Note: the PDK is modified. The flow below ran on ASAP7 with modified .lib files, in which the cells' delays, pin capacitances and power were randomly rescaled. The results are therefore not those of the original ASAP7. The other PDK files (.lef, .gds, wire RC) are unchanged.

$ cat config.mk
export PLATFORM = asap7
export DESIGN_NAME = butterfly_mac_driver
export DESIGN_NICKNAME = d
export VERILOG_FILES = /design/src/rtl/fft_pkg.sv /design/src/rtl/q15_mult.sv /design/src/rtl/butterfly_mac_driver.sv
export SDC_FILE = /design/constraint.sdc
export NUM_CORES = 1
export LEC_CHECK = 0
export ABC_AREA = 1
export BUFFER_PORTS_ARGS = -buffer_cell BUFx2_ASAP7_75t_R
export CAP_MARGIN = 20
export CORE_UTILIZATION = 25
export CORNER = TC
export DETAILED_ROUTE_END_ITERATION = 10
export GPL_TIMING_DRIVEN = 0
export SLEW_MARGIN = 20
export SYNTH_ARGS = -nofsm -noshare
export SYNTH_HDL_FRONTEND = slang
export SYNTH_SLANG_ARGS = --single-unit
export TC_NLDM_LIB_FILES = /design/modified/asap7sc7p5t_AO_RVT_TT_nldm_211120.lib /design/modified/asap7sc7p5t_INVBUF_RVT_TT_nldm_220122.lib /design/modified/asap7sc7p5t_OA_RVT_TT_nldm_211120.lib /design/modified/asap7sc7p5t_SIMPLE_RVT_TT_nldm_211120.lib /design/modified/asap7sc7p5t_SEQ_RVT_TT_nldm_220123.lib
export TNS_END_PERCENT = 5
$ cat constraint.sdc
# times in ps, capacitances in fF
create_clock -name clk_MAC -period 5260 [get_ports clk_MAC]
set_input_delay 263 -clock clk_MAC [delete_from_list [all_inputs] [get_ports clk_MAC]]
set_output_delay 263 -clock clk_MAC [all_outputs]
set_load 2 [all_outputs]
$ cat src/rtl/fft_pkg.sv
// Shared widths, FSM encoding and saturation helper
// for the radix-2 butterfly MAC driver.
package fft_pkg;

  localparam int DATA_W = 16;
  localparam int FRAC_W = 15;
  localparam int PROD_W = 2 * DATA_W;
  localparam int ACC_W  = PROD_W + 1;

  localparam logic signed [ACC_W-1:0] SAT_MAX = 33'sd32767;
  localparam logic signed [ACC_W-1:0] SAT_MIN = -33'sd32768;

  typedef enum logic [2:0] {
    IDLE   = 3'd0,
    MUL_RR = 3'd1,
    LOAD_R = 3'd2,
    MUL_RI = 3'd3,
    LOAD_I = 3'd4,
    FIN    = 3'd5
  } state_e;

  typedef struct packed {
    logic signed [DATA_W-1:0] a_r;
    logic signed [DATA_W-1:0] a_i;
    logic signed [DATA_W-1:0] b_r;
    logic signed [DATA_W-1:0] b_i;
    logic signed [DATA_W-1:0] w_r;
    logic signed [DATA_W-1:0] w_i;
  } bfly_op_t;

  function automatic logic signed [DATA_W-1:0] sat16(
    input logic signed [ACC_W-1:0] v
  );
    if (v > SAT_MAX) begin
      sat16 = 16'sh7FFF;
    end else if (v < SAT_MIN) begin
      sat16 = 16'sh8000;
    end else begin
      sat16 = v[DATA_W-1:0];
    end
  endfunction

endpackage

$ cat src/rtl/q15_mult.sv
// Signed 16x16 -> 32 multiplier shared by every
// product the butterfly needs.
module q15_mult
  import fft_pkg::*;
(
  input  logic signed [DATA_W-1:0] a_i,
  input  logic signed [DATA_W-1:0] b_i,
  output logic signed [PROD_W-1:0] p_o
);

  assign p_o = a_i * b_i;

endmodule

$ cat src/rtl/butterfly_mac_driver.sv
// Sequences one butterfly into the external accumulator:
// real load, imag load, then a clear/done strobe.
module butterfly_mac_driver
  import fft_pkg::*;
(
  input  logic                     clk_MAC,
  input  logic                     rst,
  input  logic                     start,
  input  logic signed [DATA_W-1:0] A_R,
  input  logic signed [DATA_W-1:0] A_I,
  input  logic signed [DATA_W-1:0] B_R,
  input  logic signed [DATA_W-1:0] B_I,
  input  logic signed [DATA_W-1:0] W_R,
  input  logic signed [DATA_W-1:0] W_I,
  output logic signed [DATA_W-1:0] in_A,
  output logic signed [DATA_W-1:0] in_BW,
  output logic                     Ld_R,
  output logic                     Ld_I,
  output logic                     rst_signal,
  output logic                     busy,
  output logic                     done
);

  state_e                   state_q;
  bfly_op_t                 op_q;
  logic signed [ACC_W-1:0]  acc_q;
  logic signed [DATA_W-1:0] in_a_q;
  logic signed [DATA_W-1:0] in_bw_q;
  logic                     ld_r_q;
  logic                     ld_i_q;
  logic                     clr_q;
  logic                     busy_q;
  logic                     done_q;

  logic signed [DATA_W-1:0] m_a;
  logic signed [DATA_W-1:0] m_b;
  logic signed [PROD_W-1:0] prod;
  logic signed [ACC_W-1:0]  prod_x;
  logic signed [ACC_W-1:0]  sum_re;
  logic signed [ACC_W-1:0]  sum_im;
  logic                     accept;

  always_comb begin
    m_a = '0;
    m_b = '0;
    unique case (state_q)
      MUL_RR: begin
        m_a = op_q.b_r;
        m_b = op_q.w_r;
      end
      LOAD_R: begin
        m_a = op_q.b_i;
        m_b = op_q.w_i;
      end
      MUL_RI: begin
        m_a = op_q.b_r;
        m_b = op_q.w_i;
      end
      LOAD_I: begin
        m_a = op_q.b_i;
        m_b = op_q.w_r;
      end
      default: ;
    endcase
  end

  q15_mult u_mult (
    .a_i (m_a),
    .b_i (m_b),
    .p_o (prod)
  );

  assign prod_x = {prod[PROD_W-1], prod};
  assign sum_re = acc_q - prod_x;
  assign sum_im = acc_q + prod_x;

  // Busy stays up through the done cycle, which is spent in IDLE.
  assign accept = start && !busy_q && (state_q == IDLE);

  always_ff @(posedge clk_MAC) begin
    if (!rst) begin
      state_q <= IDLE;
      op_q    <= '0;
      acc_q   <= '0;
      in_a_q  <= '0;
      in_bw_q <= '0;
      ld_r_q  <= 1'b0;
      ld_i_q  <= 1'b0;
      clr_q   <= 1'b0;
      busy_q  <= 1'b0;
      done_q  <= 1'b0;
    end else begin
      in_a_q  <= '0;
      in_bw_q <= '0;
      ld_r_q  <= 1'b0;
      ld_i_q  <= 1'b0;
      clr_q   <= 1'b0;
      done_q  <= 1'b0;
      busy_q  <= accept || (state_q != IDLE);
      unique case (state_q)
        IDLE: begin
          if (accept) begin
            op_q    <= '{A_R, A_I, B_R, B_I, W_R, W_I};
            state_q <= MUL_RR;
          end
        end
        MUL_RR: begin
          acc_q   <= prod_x;
          state_q <= LOAD_R;
        end
        LOAD_R: begin
          in_bw_q <= sat16(sum_re >>> FRAC_W);
          in_a_q  <= op_q.a_r;
          ld_r_q  <= 1'b1;
          state_q <= MUL_RI;
        end
        MUL_RI: begin
          acc_q   <= prod_x;
          state_q <= LOAD_I;
        end
        LOAD_I: begin
          in_bw_q <= sat16(sum_im >>> FRAC_W);
          in_a_q  <= op_q.a_i;
          ld_i_q  <= 1'b1;
          state_q <= FIN;
        end
        FIN: begin
          done_q  <= 1'b1;
          clr_q   <= 1'b1;
          state_q <= IDLE;
        end
        default: state_q <= IDLE;
      endcase
    end
  end

  assign in_A       = in_a_q;
  assign in_BW      = in_bw_q;
  assign Ld_R       = ld_r_q;
  assign Ld_I       = ld_i_q;
  assign rst_signal = clr_q;
  assign busy       = busy_q;
  assign done       = done_q;

endmodule

$ cat asap7_excerpts/config.mk
# Some lines of asap7/config.mk
# The design's config.mk overrides what is set with ?=.
export DONT_USE_CELLS          = *x1p*_ASAP7* *xp*_ASAP7*
export DONT_USE_CELLS          += SDF* ICG*
export IO_PLACER_H             ?= M4
export IO_PLACER_V             ?= M5
export MIN_ROUTING_LAYER       ?= M2
export MIN_CLK_ROUTING_LAYER   ?= M4
export MAX_ROUTING_LAYER       ?= M7
$ cat asap7_excerpts/tech.lef
# Some lines of asap7/lef/asap7_tech_1x_201209.lef
LAYER M1
  TYPE ROUTING ;
  DIRECTION VERTICAL ;
  PITCH 0.036 ;
  WIDTH 0.018 ;
END M1
LAYER M2
  TYPE ROUTING ;
  DIRECTION HORIZONTAL ;
  WIDTH 0.018 ;
  PITCH 0.045 0.036 ;
END M2
LAYER M3
  TYPE ROUTING ;
  DIRECTION VERTICAL ;
  PITCH 0.036 ;
  WIDTH 0.018 ;
END M3
LAYER M4
  TYPE ROUTING ;
  DIRECTION HORIZONTAL ;
  PITCH 0.048 ;
  WIDTH 0.024 ;
END M4
LAYER M5
  TYPE ROUTING ;
  DIRECTION VERTICAL ;
  PITCH 0.048 ;
  WIDTH 0.024 ;
END M5
LAYER M6
  TYPE ROUTING ;
  DIRECTION HORIZONTAL ;
  PITCH 0.064 ;
  WIDTH 0.032 ;
END M6
LAYER M7
  TYPE ROUTING ;
  DIRECTION VERTICAL ;
  PITCH 0.064 ;
  WIDTH 0.032 ;
  TYPE ROUTING ;
  DIRECTION VERTICAL ;
END M7
# Some lines of asap7/lef/asap7sc7p5t_28_R_1x_220121a.lef
SITE asap7sc7p5t
  CLASS CORE ;
  SIZE 0.054 BY 0.270 ;
END asap7sc7p5t
$ cat asap7_excerpts/setRC.tcl
# Some lines of asap7/setRC.tcl
# Resistance in kohm and capacitance in fF, per um of wire. Final timing uses extracted values instead.
set_layer_rc -layer M2 -resistance 4.62311E-02 -capacitance 1.84542E-01
set_layer_rc -layer M3 -resistance 3.63251E-02 -capacitance 1.53955E-01
set_layer_rc -layer M4 -resistance 2.03083E-02 -capacitance 1.89434E-01
set_layer_rc -layer M5 -resistance 1.93005E-02 -capacitance 1.71593E-01
set_layer_rc -layer M6 -resistance 1.18619E-02 -capacitance 1.76146E-01
set_layer_rc -layer M7 -resistance 1.25311E-02 -capacitance 1.47030E-01
set_wire_rc -signal -resistance 3.23151E-02 -capacitance 1.73323E-01
set_wire_rc -clock -resistance 5.13971E-02 -capacitance 1.44549E-01
$ cat asap7_excerpts/modified/cells.lib
/* Modified .lib (not the original ASAP7 values) */
/* Excerpt of the modified library that the flow read. Cells: for some kinds of gate, the type with
   the most instances after synthesis. Some cells of the worst setup path after layout are included.
   Delay tables are given for some arcs of that path, cut to the rows and columns near its slews and
   loads. Where several tables fit an arc's edges, the slowest sets its delay; tables that set no
   delay on this path are left out. Further tables are examples, with their first few index points
   only. All files have the units and conditions of the first. Everything else is left out. */
/* /design/modified/asap7sc7p5t_AO_RVT_TT_nldm_211120.lib (modified) */
library (asap7sc7p5t_AO_RVT_TT_nldm_211120) {
  delay_model : table_lookup;
  capacitive_load_unit (1,ff);
  leakage_power_unit : "1pW";
  time_unit : "1ps";
  voltage_unit : "1V";
  input_threshold_pct_fall : 50;
  input_threshold_pct_rise : 50;
  nom_voltage : 0.7;
  output_threshold_pct_fall : 50;
  output_threshold_pct_rise : 50;
  slew_lower_threshold_pct_fall : 10;
  slew_lower_threshold_pct_rise : 10;
  slew_upper_threshold_pct_fall : 90;
  slew_upper_threshold_pct_rise : 90;
  lu_table_template (delay_template_7x7_x1) {
    variable_1 : input_net_transition;
    variable_2 : total_output_net_capacitance;
  }
  cell (AO21x1_ASAP7_75t_R) {
    area : 0.08748;
    leakage_power () {
      value : 217.186;
    }
    pin (Y) {
      direction : output;
      function : "(A1 * A2) + (B)";
      timing () {
        related_pin : "A2";
        timing_sense : positive_unate;
        timing_type : combinational;
        cell_rise (delay_template_7x7_x1) {
          index_1 ("80, 160");
          index_2 ("0.72, 1.44, 2.88");
          values ( \
            "31.4035, 34.8898, 41.1458", \
            "38.8229, 42.4276, 48.7306" \
          );
        }
      }
    }
    pin (A1) {
      direction : input;
      capacitance : 0.644989;
      rise_capacitance : 0.644989;
      fall_capacitance : 0.635076;
    }
    pin (A2) {
      direction : input;
      capacitance : 0.661223;
      rise_capacitance : 0.661223;
      fall_capacitance : 0.660748;
    }
    pin (B) {
      direction : input;
      capacitance : 0.662055;
      rise_capacitance : 0.654832;
      fall_capacitance : 0.662055;
    }
  }
}
/* /design/modified/asap7sc7p5t_INVBUF_RVT_TT_nldm_220122.lib (modified) */
library (asap7sc7p5t_INVBUF_RVT_TT_nldm_211120) {
  lu_table_template (delay_template_7x7_x1) {
    variable_1 : input_net_transition;
    variable_2 : total_output_net_capacitance;
  }
  cell (BUFx12f_ASAP7_75t_R) {
    area : 0.26244;
    pin (Y) {
      direction : output;
      function : "A";
      timing () {
        related_pin : "A";
        timing_sense : positive_unate;
        timing_type : combinational;
        cell_fall (delay_template_7x7_x1) {
          index_1 ("40, 80");
          index_2 ("11.52, 23.04");
          values ( \
            "44.4369, 50.4134", \
            "56.8218, 63.0671" \
          );
        }
      }
    }
    pin (A) {
      direction : input;
      capacitance : 2.46002;
      rise_capacitance : 2.46002;
      fall_capacitance : 2.45848;
    }
  }
  cell (BUFx2_ASAP7_75t_R) {
    area : 0.0729;
    leakage_power () {
      value : 226.467;
    }
    pin (Y) {
      direction : output;
      function : "A";
    }
    pin (A) {
      direction : input;
      capacitance : 0.560993;
      rise_capacitance : 0.560993;
      fall_capacitance : 0.560941;
    }
  }
  cell (INVx1_ASAP7_75t_R) {
    area : 0.04374;
    leakage_power () {
      value : 63.9485;
    }
    pin (Y) {
      direction : output;
      function : "!A";
      timing () {
        related_pin : "A";
        timing_sense : negative_unate;
        timing_type : combinational;
        cell_rise (delay_template_7x7_x1) {
          index_1 ("5, 10");
          index_2 ("0.72, 1.44, 2.88");
          values ( \
            "8.21951, 11.7111, 18.5348", \
            "10.3522, 13.8229, 20.6024" \
          );
        }
      }
    }
    pin (A) {
      direction : input;
      capacitance : 0.743914;
      rise_capacitance : 0.743914;
      fall_capacitance : 0.743576;
    }
  }
}
/* /design/modified/asap7sc7p5t_OA_RVT_TT_nldm_211120.lib (modified) */
library (asap7sc7p5t_OA_RVT_TT_nldm_211120) {
  lu_table_template (delay_template_7x7_x1) {
    variable_1 : input_net_transition;
    variable_2 : total_output_net_capacitance;
  }
  cell (OA211x2_ASAP7_75t_R) {
    area : 0.11664;
    leakage_power () {
      value : 158.446;
    }
    pin (Y) {
      direction : output;
      function : "(A1 * B * C) + (A2 * B * C)";
    }
    pin (A1) {
      direction : input;
      capacitance : 0.575949;
      rise_capacitance : 0.570085;
      fall_capacitance : 0.575949;
    }
    pin (A2) {
      direction : input;
      capacitance : 0.609951;
      rise_capacitance : 0.609648;
      fall_capacitance : 0.609951;
    }
    pin (B) {
      direction : input;
      capacitance : 0.464698;
      rise_capacitance : 0.464698;
      fall_capacitance : 0.457308;
    }
    pin (C) {
      direction : input;
      capacitance : 0.477256;
      rise_capacitance : 0.477256;
      fall_capacitance : 0.46711;
    }
  }
  cell (OA21x2_ASAP7_75t_R) {
    area : 0.10206;
    pin (Y) {
      direction : output;
      function : "(A1 * B) + (A2 * B)";
      timing () {
        related_pin : "B";
        timing_sense : positive_unate;
        timing_type : combinational;
        when : "(A1 * !A2)";
        cell_rise (delay_template_7x7_x1) {
          index_1 ("10, 20");
          index_2 ("1.44, 2.88");
          values ( \
            "39.2336, 45.5195", \
            "43.1474, 49.4233" \
          );
        }
      }
    }
    pin (A1) {
      direction : input;
      capacitance : 0.654527;
      rise_capacitance : 0.645631;
      fall_capacitance : 0.654527;
    }
    pin (A2) {
      direction : input;
      capacitance : 0.690171;
      rise_capacitance : 0.68903;
      fall_capacitance : 0.690171;
    }
    pin (B) {
      direction : input;
      capacitance : 0.675732;
      rise_capacitance : 0.675732;
      fall_capacitance : 0.666831;
    }
  }
}
/* /design/modified/asap7sc7p5t_SIMPLE_RVT_TT_nldm_211120.lib (modified) */
library (asap7sc7p5t_SIMPLE_RVT_TT_nldm_211120) {
  lu_table_template (delay_template_7x7_x1) {
    variable_1 : input_net_transition;
    variable_2 : total_output_net_capacitance;
  }
  power_lut_template (power_template_7x7_x1) {
    variable_1 : input_transition_time;
    variable_2 : total_output_net_capacitance;
  }
  cell (AND2x2_ASAP7_75t_R) {
    area : 0.08748;
    leakage_power () {
      value : 167.76;
    }
    pin (Y) {
      direction : output;
      function : "(A * B)";
      timing () {
        related_pin : "A";
        timing_sense : positive_unate;
        timing_type : combinational;
        cell_fall (delay_template_7x7_x1) {
          index_1 ("40, 80");
          index_2 ("2.88, 5.76");
          values ( \
            "38.4353, 44.2438", \
            "49.5376, 55.6315" \
          );
        }
      }
    }
    pin (A) {
      direction : input;
      capacitance : 0.579991;
      rise_capacitance : 0.579991;
      fall_capacitance : 0.564124;
    }
    pin (B) {
      direction : input;
      capacitance : 0.631586;
      rise_capacitance : 0.63123;
      fall_capacitance : 0.631586;
    }
  }
  cell (FAx1_ASAP7_75t_R) {
    area : 0.20412;
    leakage_power () {
      value : 277.968;
    }
    pin (CON) {
      direction : output;
      function : "(!A * !B) + (!A * !CI) + (!B * !CI)";
      timing () {
        related_pin : "B";
        timing_sense : negative_unate;
        timing_type : combinational;
        when : "(!A * CI)";
        cell_rise (delay_template_7x7_x1) {
          index_1 ("20, 40, 80, 160");
          index_2 ("0.72, 1.44, 2.88");
          values ( \
            "31.7157, 39.1333, 53.5319", \
            "39.5601, 47.11, 61.5106", \
            "51.4928, 61.4702, 78.3337", \
            "67.9586, 80.896, 103.368" \
          );
        }
      }
      internal_power () {
        related_pin : "CI";
        when : "(!A * B)";
        rise_power (power_template_7x7_x1) {
          index_1 ("5, 10, 20");
          index_2 ("0.72, 1.44, 2.88");
          values ( \
            "0.187487, 0.188215, 0.188904", \
            "0.18616, 0.186801, 0.187649", \
            "0.182114, 0.184057, 0.18526" \
          );
        }
      }
    }
    pin (SN) {
      direction : output;
      function : "(A * B * !CI) + (A * !B * CI) + (!A * B * CI) + (!A * !B * !CI)";
    }
    pin (A) {
      direction : input;
      capacitance : 2.13754;
      rise_capacitance : 2.13325;
      fall_capacitance : 2.13754;
    }
    pin (B) {
      direction : input;
      capacitance : 2.33615;
      rise_capacitance : 2.33516;
      fall_capacitance : 2.33615;
    }
    pin (CI) {
      direction : input;
      capacitance : 1.74852;
      rise_capacitance : 1.74599;
      fall_capacitance : 1.74852;
    }
  }
  cell (NAND2x1_ASAP7_75t_R) {
    area : 0.08748;
    leakage_power () {
      value : 128.642;
    }
    pin (Y) {
      direction : output;
      function : "(!A) + (!B)";
    }
    pin (A) {
      direction : input;
      capacitance : 1.02979;
      rise_capacitance : 1.02979;
      fall_capacitance : 0.99213;
    }
    pin (B) {
      direction : input;
      capacitance : 1.02994;
      rise_capacitance : 1.0284;
      fall_capacitance : 1.02994;
    }
  }
  cell (NAND3x1_ASAP7_75t_R) {
    area : 0.16038;
    pin (Y) {
      direction : output;
      function : "(!A) + (!B) + (!C)";
      timing () {
        related_pin : "A";
        timing_sense : negative_unate;
        timing_type : combinational;
        cell_rise (delay_template_7x7_x1) {
          index_1 ("20, 40, 80");
          index_2 ("0.72, 1.44");
          values ( \
            "22.6585, 27.7842", \
            "30.1298, 37.0689", \
            "40.8973, 50.3788" \
          );
        }
      }
    }
    pin (A) {
      direction : input;
      capacitance : 1.34532;
      rise_capacitance : 1.34419;
      fall_capacitance : 1.34532;
    }
    pin (B) {
      direction : input;
      capacitance : 1.31074;
      rise_capacitance : 1.31074;
      fall_capacitance : 1.25546;
    }
    pin (C) {
      direction : input;
      capacitance : 1.25632;
      rise_capacitance : 1.25632;
      fall_capacitance : 1.19581;
    }
  }
  cell (NOR2x1_ASAP7_75t_R) {
    area : 0.08748;
    leakage_power () {
      value : 119.812;
    }
    pin (Y) {
      direction : output;
      function : "(!A * !B)";
    }
    pin (A) {
      direction : input;
      capacitance : 1.39189;
      rise_capacitance : 1.3396;
      fall_capacitance : 1.39189;
    }
    pin (B) {
      direction : input;
      capacitance : 1.41388;
      rise_capacitance : 1.41388;
      fall_capacitance : 1.41045;
    }
  }
  cell (NOR2x2_ASAP7_75t_R) {
    area : 0.1458;
    pin (Y) {
      direction : output;
      function : "(!A * !B)";
      timing () {
        related_pin : "B";
        timing_sense : negative_unate;
        timing_type : combinational;
        cell_fall (delay_template_7x7_x1) {
          index_1 ("10, 20, 40, 80");
          index_2 ("2.88, 5.76, 11.52, 23.04");
          values ( \
            "15.5837, 22.1105, 34.8149, 60.0006", \
            "20.0263, 26.8222, 39.4471, 64.5952", \
            "26.4536, 35.2994, 49.0541, 74.0901", \
            "35.0334, 47.2803, 65.509, 93.7121" \
          );
        }
      }
    }
    pin (A) {
      direction : input;
      capacitance : 2.6838;
      rise_capacitance : 2.58907;
      fall_capacitance : 2.6838;
    }
    pin (B) {
      direction : input;
      capacitance : 2.85065;
      rise_capacitance : 2.85065;
      fall_capacitance : 2.84049;
    }
  }
  cell (OR3x1_ASAP7_75t_R) {
    area : 0.08748;
    leakage_power () {
      value : 160.034;
    }
    pin (Y) {
      direction : output;
      function : "(A) + (B) + (C)";
      timing () {
        related_pin : "A";
        timing_sense : positive_unate;
        timing_type : combinational;
        cell_rise (delay_template_7x7_x1) {
          index_1 ("5, 10");
          index_2 ("0.72, 1.44");
          values ( \
            "19.824, 24.3838", \
            "22.3208, 26.872" \
          );
        }
      }
    }
    pin (A) {
      direction : input;
      capacitance : 0.810367;
      rise_capacitance : 0.810367;
      fall_capacitance : 0.807494;
    }
    pin (B) {
      direction : input;
      capacitance : 0.757695;
      rise_capacitance : 0.742188;
      fall_capacitance : 0.757695;
    }
    pin (C) {
      direction : input;
      capacitance : 0.758087;
      rise_capacitance : 0.741133;
      fall_capacitance : 0.758087;
    }
  }
  cell (XOR2x2_ASAP7_75t_R) {
    area : 0.16038;
    leakage_power () {
      value : 327.834;
    }
    pin (Y) {
      direction : output;
      function : "(A * !B) + (!A * B)";
      timing () {
        related_pin : "A";
        timing_sense : positive_unate;
        timing_type : combinational;
        when : "!B";
        cell_rise (delay_template_7x7_x1) {
          index_1 ("5, 10, 20");
          index_2 ("1.44, 2.88");
          values ( \
            "24.4132, 28.5535", \
            "25.6916, 29.8292", \
            "28.0622, 32.1804" \
          );
        }
      }
      internal_power () {
        related_pin : "B";
        when : "!A";
        rise_power (power_template_7x7_x1) {
          index_1 ("5, 10, 20");
          index_2 ("1.44, 2.88, 5.76");
          values ( \
            "0.221826, 0.228763, 0.237632", \
            "0.218687, 0.226007, 0.234998", \
            "0.215564, 0.222083, 0.227304" \
          );
        }
      }
    }
    pin (A) {
      direction : input;
      capacitance : 1.17867;
      rise_capacitance : 1.07411;
      fall_capacitance : 1.17867;
    }
    pin (B) {
      direction : input;
      capacitance : 1.2442;
      rise_capacitance : 1.2442;
      fall_capacitance : 1.23435;
    }
  }
}
/* /design/modified/asap7sc7p5t_SEQ_RVT_TT_nldm_220123.lib (modified) */
library (asap7sc7p5t_SEQ_RVT_TT_nldm_220123) {
  lu_table_template (delay_template_7x7) {
    variable_1 : input_net_transition;
    variable_2 : total_output_net_capacitance;
  }
  power_lut_template (passive_power_template_7x1) {
    variable_1 : input_transition_time;
  }
  cell (DFFHQNx1_ASAP7_75t_R) {
    area : 0.2916;
    leakage_power () {
      value : 188.384;
    }
    pin (QN) {
      direction : output;
      function : "IQN";
      timing () {
        related_pin : "CLK";
        timing_sense : non_unate;
        timing_type : rising_edge;
        cell_fall (delay_template_7x7) {
          index_1 ("10, 20, 40, 80");
          index_2 ("5.76, 11.52, 23.04");
          values ( \
            "87.0007, 111.546, 156.968", \
            "90.8971, 115.451, 160.865", \
            "97.5967, 122.169, 167.571", \
            "106.818, 131.38, 176.782" \
          );
        }
      }
    }
    pin (CLK) {
      direction : input;
      capacitance : 0.541199;
      rise_capacitance : 0.540892;
      fall_capacitance : 0.541199;
      internal_power () {
        when : "(!D * !QN)";
        fall_power (passive_power_template_7x1) {
          index_1 ("5, 10");
          values ( \
            "0.786157, 0.781455" \
          );
        }
      }
    }
    pin (D) {
      direction : input;
      capacitance : 0.637057;
      rise_capacitance : 0.637057;
      fall_capacitance : 0.633505;
    }
    ff (IQN,IQNN) {
      clocked_on : "CLK";
      next_state : "!D";
    }
  }
}
# results with the modified .lib
### The excerpt's cells in the synthesized netlist

Cells by type
* INVx1: count 627, area of all instances 27.425 um^2
* NOR2x1: count 303, area of all instances 26.506 um^2
* FAx1: count 236, area of all instances 48.172 um^2
* AO21x1: count 229, area of all instances 20.033 um^2
* AND2x2: count 177, area of all instances 15.484 um^2
* XOR2x2: count 172, area of all instances 27.585 um^2
* DFFHQNx1: count 167, area of all instances 48.697 um^2
* NAND2x1: count 123, area of all instances 10.760 um^2
* BUFx2: count 106, area of all instances 7.727 um^2
* OA211x2: count 96, area of all instances 11.197 um^2
* OA21x2: count 81, area of all instances 8.267 um^2
* OR3x1: count 12, area of all instances 1.050 um^2
* NAND3x1: count 4, area of all instances 0.642 um^2
* NOR2x2: count 4, area of all instances 0.583 um^2
* BUFx12f: count 1, area of all instances 0.262 um^2
* other types (24): count 289, area of all instances 34.890 um^2
* all cells: count 2627, area of all instances 289.282 um^2

### Worst setup path after layout, arc by arc

With extracted wires. A load is pins plus wire; the timer also models wire resistance, so a delay can differ from the table's value at that load.

* path kind: reg-to-reg
* launch clock arrival: 139.9 ps

Arcs
* DFFHQNx1: pins CLK->QN, transitions rise->fall, input wire delay 0.0 ps, input slew 24.6 ps, fanout 6, output load 6.40 fF, cell delay 94.8 ps, arrival at the output 234.7 ps
* AND2x2: pins A->Y, transitions fall->fall, input wire delay 0.7 ps, input slew 70.4 ps, fanout 3, output load 4.55 fF, cell delay 50.2 ps, arrival at the output 285.6 ps
* NAND2x2: pins B->Y, transitions fall->rise, input wire delay 0.4 ps, input slew 24.6 ps, fanout 4, output load 3.60 fF, cell delay 30.4 ps, arrival at the output 316.4 ps
* BUFx2: pins A->Y, transitions rise->rise, input wire delay 0.3 ps, input slew 37.3 ps, fanout 10, output load 9.60 fF, cell delay 64.6 ps, arrival at the output 381.3 ps
* BUFx2: pins A->Y, transitions rise->rise, input wire delay 0.7 ps, input slew 70.8 ps, fanout 10, output load 9.96 fF, cell delay 75.0 ps, arrival at the output 457.1 ps
* BUFx2: pins A->Y, transitions rise->rise, input wire delay 2.3 ps, input slew 75.0 ps, fanout 10, output load 14.81 fF, cell delay 86.7 ps, arrival at the output 546.1 ps
* AO21x1: pins A2->Y, transitions rise->rise, input wire delay 0.6 ps, input slew 111.6 ps, fanout 1, output load 0.74 fF, cell delay 34.4 ps, arrival at the output 581.2 ps
* OA21x2: pins B->Y, transitions rise->rise, input wire delay 0.0 ps, input slew 13.6 ps, fanout 1, output load 0.60 fF, cell delay 37.0 ps, arrival at the output 618.2 ps
* BUFx2: pins A->Y, transitions rise->rise, input wire delay 0.0 ps, input slew 18.1 ps, fanout 7, output load 11.26 fF, cell delay 59.5 ps, arrival at the output 677.7 ps
* BUFx2: pins A->Y, transitions rise->rise, input wire delay 5.4 ps, input slew 85.4 ps, fanout 10, output load 15.44 fF, cell delay 94.8 ps, arrival at the output 777.9 ps
* NOR2x1: pins B->Y, transitions rise->fall, input wire delay 1.2 ps, input slew 111.6 ps, fanout 1, output load 2.42 fF, cell delay 48.9 ps, arrival at the output 828.0 ps
* FAx1: pins B->CON, transitions fall->rise, input wire delay 0.2 ps, input slew 54.7 ps, fanout 1, output load 0.80 fF, cell delay 44.9 ps, arrival at the output 873.1 ps
* (+26 left out)
* NAND3x1: pins A->Y, transitions fall->rise, input wire delay 0.2 ps, input slew 42.6 ps, fanout 1, output load 1.37 fF, cell delay 37.2 ps, arrival at the output 1899.5 ps
* AOI21x1: pins B->Y, transitions rise->fall, input wire delay 0.1 ps, input slew 67.8 ps, fanout 2, output load 3.49 fF, cell delay 31.4 ps, arrival at the output 1931.0 ps
* AOI21x1: pins A2->Y, transitions fall->rise, input wire delay 0.5 ps, input slew 36.7 ps, fanout 1, output load 1.10 fF, cell delay 19.3 ps, arrival at the output 1950.8 ps
* NAND2x1: pins B->Y, transitions rise->fall, input wire delay 0.1 ps, input slew 21.3 ps, fanout 3, output load 4.26 fF, cell delay 33.5 ps, arrival at the output 1984.4 ps
* AOI21x1: pins A2->Y, transitions fall->rise, input wire delay 1.1 ps, input slew 50.9 ps, fanout 2, output load 1.79 fF, cell delay 25.1 ps, arrival at the output 2010.7 ps
* AO21x1: pins A1->Y, transitions rise->rise, input wire delay 0.1 ps, input slew 29.4 ps, fanout 1, output load 1.30 fF, cell delay 24.6 ps, arrival at the output 2035.5 ps
* BUFx6f: pins A->Y, transitions rise->rise, input wire delay 0.1 ps, input slew 16.5 ps, fanout 8, output load 9.30 fF, cell delay 34.1 ps, arrival at the output 2069.7 ps
* AO31x2: pins B->Y, transitions rise->rise, input wire delay 1.3 ps, input slew 28.4 ps, fanout 2, output load 3.91 fF, cell delay 37.5 ps, arrival at the output 2108.5 ps
* NOR2x2: pins B->Y, transitions rise->fall, input wire delay 0.6 ps, input slew 25.1 ps, fanout 5, output load 7.55 fF, cell delay 32.7 ps, arrival at the output 2141.9 ps
* BUFx12f: pins A->Y, transitions fall->fall, input wire delay 0.3 ps, input slew 72.0 ps, fanout 10, output load 13.04 fF, cell delay 54.4 ps, arrival at the output 2196.5 ps
* AOI211x1: pins C->Y, transitions fall->rise, input wire delay 2.0 ps, input slew 24.6 ps, fanout 1, output load 1.36 fF, cell delay 21.9 ps, arrival at the output 2220.4 ps
* AOI21x1: pins A1->Y, transitions rise->fall, input wire delay 0.1 ps, input slew 33.7 ps, fanout 1, output load 1.17 fF, cell delay 17.1 ps, arrival at the output 2237.6 ps

* arrival: 2237.7 ps
* data required time: 5372.8 ps
* setup slack: 3135.0 ps

# results with the modified .lib
==> impl_metrics.py <==
metrics = {
    "run_status": {
        "outcome": "completed",
    },
    "setup_path": {
        "critical_path.most_common_cell": "INVx1",
        "reg2reg_from": "state_q[0]",
        "criticalPathCategory": "reg -> reg",
        "cp-start-kind": "register",
        "cp.required_ps": 5373,
        "cp_top_family": "buffers and inverters",
        "cp-end-kind": "register",
        "cpMaxStageDelayCell": "FAx1",
        "crit_arrival_ps": 2238,
        "critPathMaxFanout": 10,
        "startpoint": "state_q[0]",
        "path_buf_inv": 14,
        "cpPeakStageDelay_ps": 95,
    },
    "clocking": {
        "root_buffer": "BUFx8",
        "cts.sinks": 167,
        "ctsResizeCount": 0,
        "holdBufCountCts": 0,
        "cts_tree": "done",
        "numCtsBuffers": 17,
        "clock_latency_ps": 144,
        "postCtsSetupBuffers": 0,
        "h-tree-depth": 4,
        "clockBufferDepth": 2,
        "clk_pin_slew_ps": 25,
    },
    "placed_design": {
        "postPlaceCellArea_sq_um": 308.3,
        "gp_routability_congestion": 0.5873,
        "dp_hpwl_microns": 5698,
        "io_buffers": 135,
        "pre_cts_ws_ps": 3171,
    },
    "layout": {
        "n_fill_cell": 5359,
        "layout.nets": 3116,
        "diodes": 0,
        "drive_above_1_share_pct": 31.28,
        "final_area_sq_um": 315.9,
        "syn2layout_area_growth_pct": 9.188,
    },
    "global_routing": {
        "grtUsageTotal_pct": 6.123,
        "grt_max_degree": 17,
        "grt_overflow": 0,
        "grt_first_pass_wirelength_microns": 10220,
        "first_global_vias": 19179,
    },
    "logic_synthesis": {
        "synthCells": 2627,
        "synth.area.top_cells": "DFFHQNx1, FAx1, XOR2x2",
        "synth_area_sq_um": 289.3,
        "avgSynthCellArea_sq_um": 0.1101,
        "yosysTopAreaCellShare_pct": 16.83,
        "ys.flop_type": "DFFHQNx1",
        "syn_nets": 2962,
        "yosysWarnings": 1,
        "async_flop_share_pct": 0,
        "synth_cell_types": 39,
        "ys_seq_area_share_pct": 16.83,
        "ys_ff_latch": 167,
        "yosys.area.top_type": "DFFHQNx1",
    },
    "timing": {
        "fin_setup_tns_ps": 0,
        "setup_slack_ps": 3135,
        "skew_ps": 27.64,
        "min_period_ps": 2125,
        "period_share_pct": 40.40,
        "maxSlewHeadroom_pct": 42.18,
        "worst_pin_slew_ps": 185.0,
        "rsz0062_at_grt": "false",
        "finalHoldViolCount": 0,
        "timing.fmax_mhz": 470.6,
        "slew_violations": 0,
        "setup_violations": 0,
    },
    "routing": {
        "drtIter0Drc": 470,
        "via_count": 20319,
        "routedWlPerCell_microns": 2.094,
        "drtPass1Iterations": 4,
        "drc_errors": 0,
        "totalWireLength_microns": 6507,
        "antenna_violating_nets_post_route": 0,
        "viasPerCell": 6.540,
    },
    "die": {
        "fp.dieW_microns": 36.02,
        "boundaryPins": 136,
        "die-height_microns": 36.02,
        "dieArea_sq_mm": 0.001297,
        "num_rows": 125,
        "core_area_sq_mm": 0.001146,
        "initial_core_util_pct": 25.24,
    },
    "run": {
        "cap_violations": 0,
    },
    "min_path": {
        "hp-start": "op_q[70]",
        "hold_class": "reg -> reg",
    },
    "pwr": {
        "peakVddDrop_v": 0.0007816,
        "power.total_w": 0.0004063,
        "p_leak_nw": 406.2,
        "p_per_area_mw_per_mm2": 1286,
    },
}
==> worst min-delay path: cells and delay by family (launching register included) <==
| kind | cells | cell delay, ps |
|---|---|---|
| AO/OA/AOI/OAI | 1 | 13 |
| buffers and inverters | 1 | 17 |
| flip-flops | 1 | 61 |
| AND/OR/NAND/NOR | 1 | 13 |
==> metal layers <==
layer  share of wire (%)  vias up  track usage (%)  wire (microns)
M7                     0        -                0               0
M1                     -     7830                -               -
M5                   2.2        6            1.011             141
M3                    50      902            12.60            3237
M6                 0.031        0                0               2
M2                    40    11444            14.52            2614
M4                   7.9      137            1.528             511
==> final cells by class <==
class	count	area (sq um)	area share (%)
Multi-Input combinational cell	1695	202.2	64.03
Tap cell	313	9.127	2.890
Inverter	638	28.12	8.904
Clock inverter	14	2.187	0.6924
Timing Repair Buffer	135	9.842	3.116
Buffer	127	10.22	3.236
Sequential cell	167	48.70	15.42
Clock buffer	18	5.424	1.717
==> cells in the mapped netlist (2+ instances only) <==
cell      instances
BUFx2           106
INVx2             8
OA211x2          96
AND2x2          177
BUFx3             8
OR3x1            12
AOI21x1          55
OA21x2           81
AO31x2            3
XOR2x2          172
OR2x2             5
INVx3             2
AO21x2            3
NOR2x1          303
AO221x1          12
MAJx2             8
AO32x1           13
BUFx6f            7
BUFx4             5
FAx1            236
INVx1           627
NAND2x2           3
AND2x4            4
AND3x1           73
NAND3x1           4
OAI21x1           8
DFFHQNx1        167
AND4x1            2
XNOR2x2          12
NOR2x2            4
AO21x1          229
AOI22x1          25
NAND2x1         123
AOI211x1         29
==> path summary, 6_finish.rpt <==
path                            slack [ps]  depth (start not counted)  endpoint
worst min register to register          76                          3   in_A[6]
worst min-delay path                    76                          3   in_A[6]
worst max register to register        3135                         45  in_BW[5]
worst max-delay path                  3135                         45  in_BW[5]
==> state kept, by name (all words and copies together), names as in the netlist <==
signal / cells
state_q: 3
busy: 1
acc_q: 32
done: 1
op_q: 96
Ld_I: 1
in_BW: 16
in_A: 16
Ld_R: 1
==> cell usage in the layout, fill, tap and decap left out, types with 55 or more instances in the layout <==
master	instances
NAND2x1	123
XOR2x2	172
AO21x1	229
AND3x1	73
BUFx2	241
INVx1	627
NOR2x1	303
OA211x2	96
AOI21x1	55
DFFHQNx1	167
OA21x2	81
AND2x2	177
FAx1	236
==> through the flow <==
step | std cells | utilization, % | hold slack (ps)
after global routing | 3107 | 27.55 | 79.44
after CTS | 3107 | 27.55 | 77.20
after global placement | 3075 | 26.89 | 83.16
after floorplan | 2627 | - | 82.03
final | 3107 | 27.55 | 76.06
after detailed placement | 3075 | 26.89 | 84.79
==> power breakdown <==
part | total [W] | internal [W] | switching, W
Clock | 0.0000521 | 0.0000319 | 0.0000202
Combinational | 0.000271 | 0.000119 | 0.000152
Sequential | 0.0000829 | 0.0000755 | 0.00000736
Total | 0.000406 | 0.000226 | 0.000179
==> logic make-up after synthesis <==
family | synth area share [%]
buffers and inverters | 13.26
AND/OR/NAND/NOR | 21.90
flip-flops | 16.83
XOR/XNOR | 10.26
AO/OA/AOI/OAI | 20.73
adder cells (fa/ha/maj) | 17.02
(Power assumes the default switching activity.)
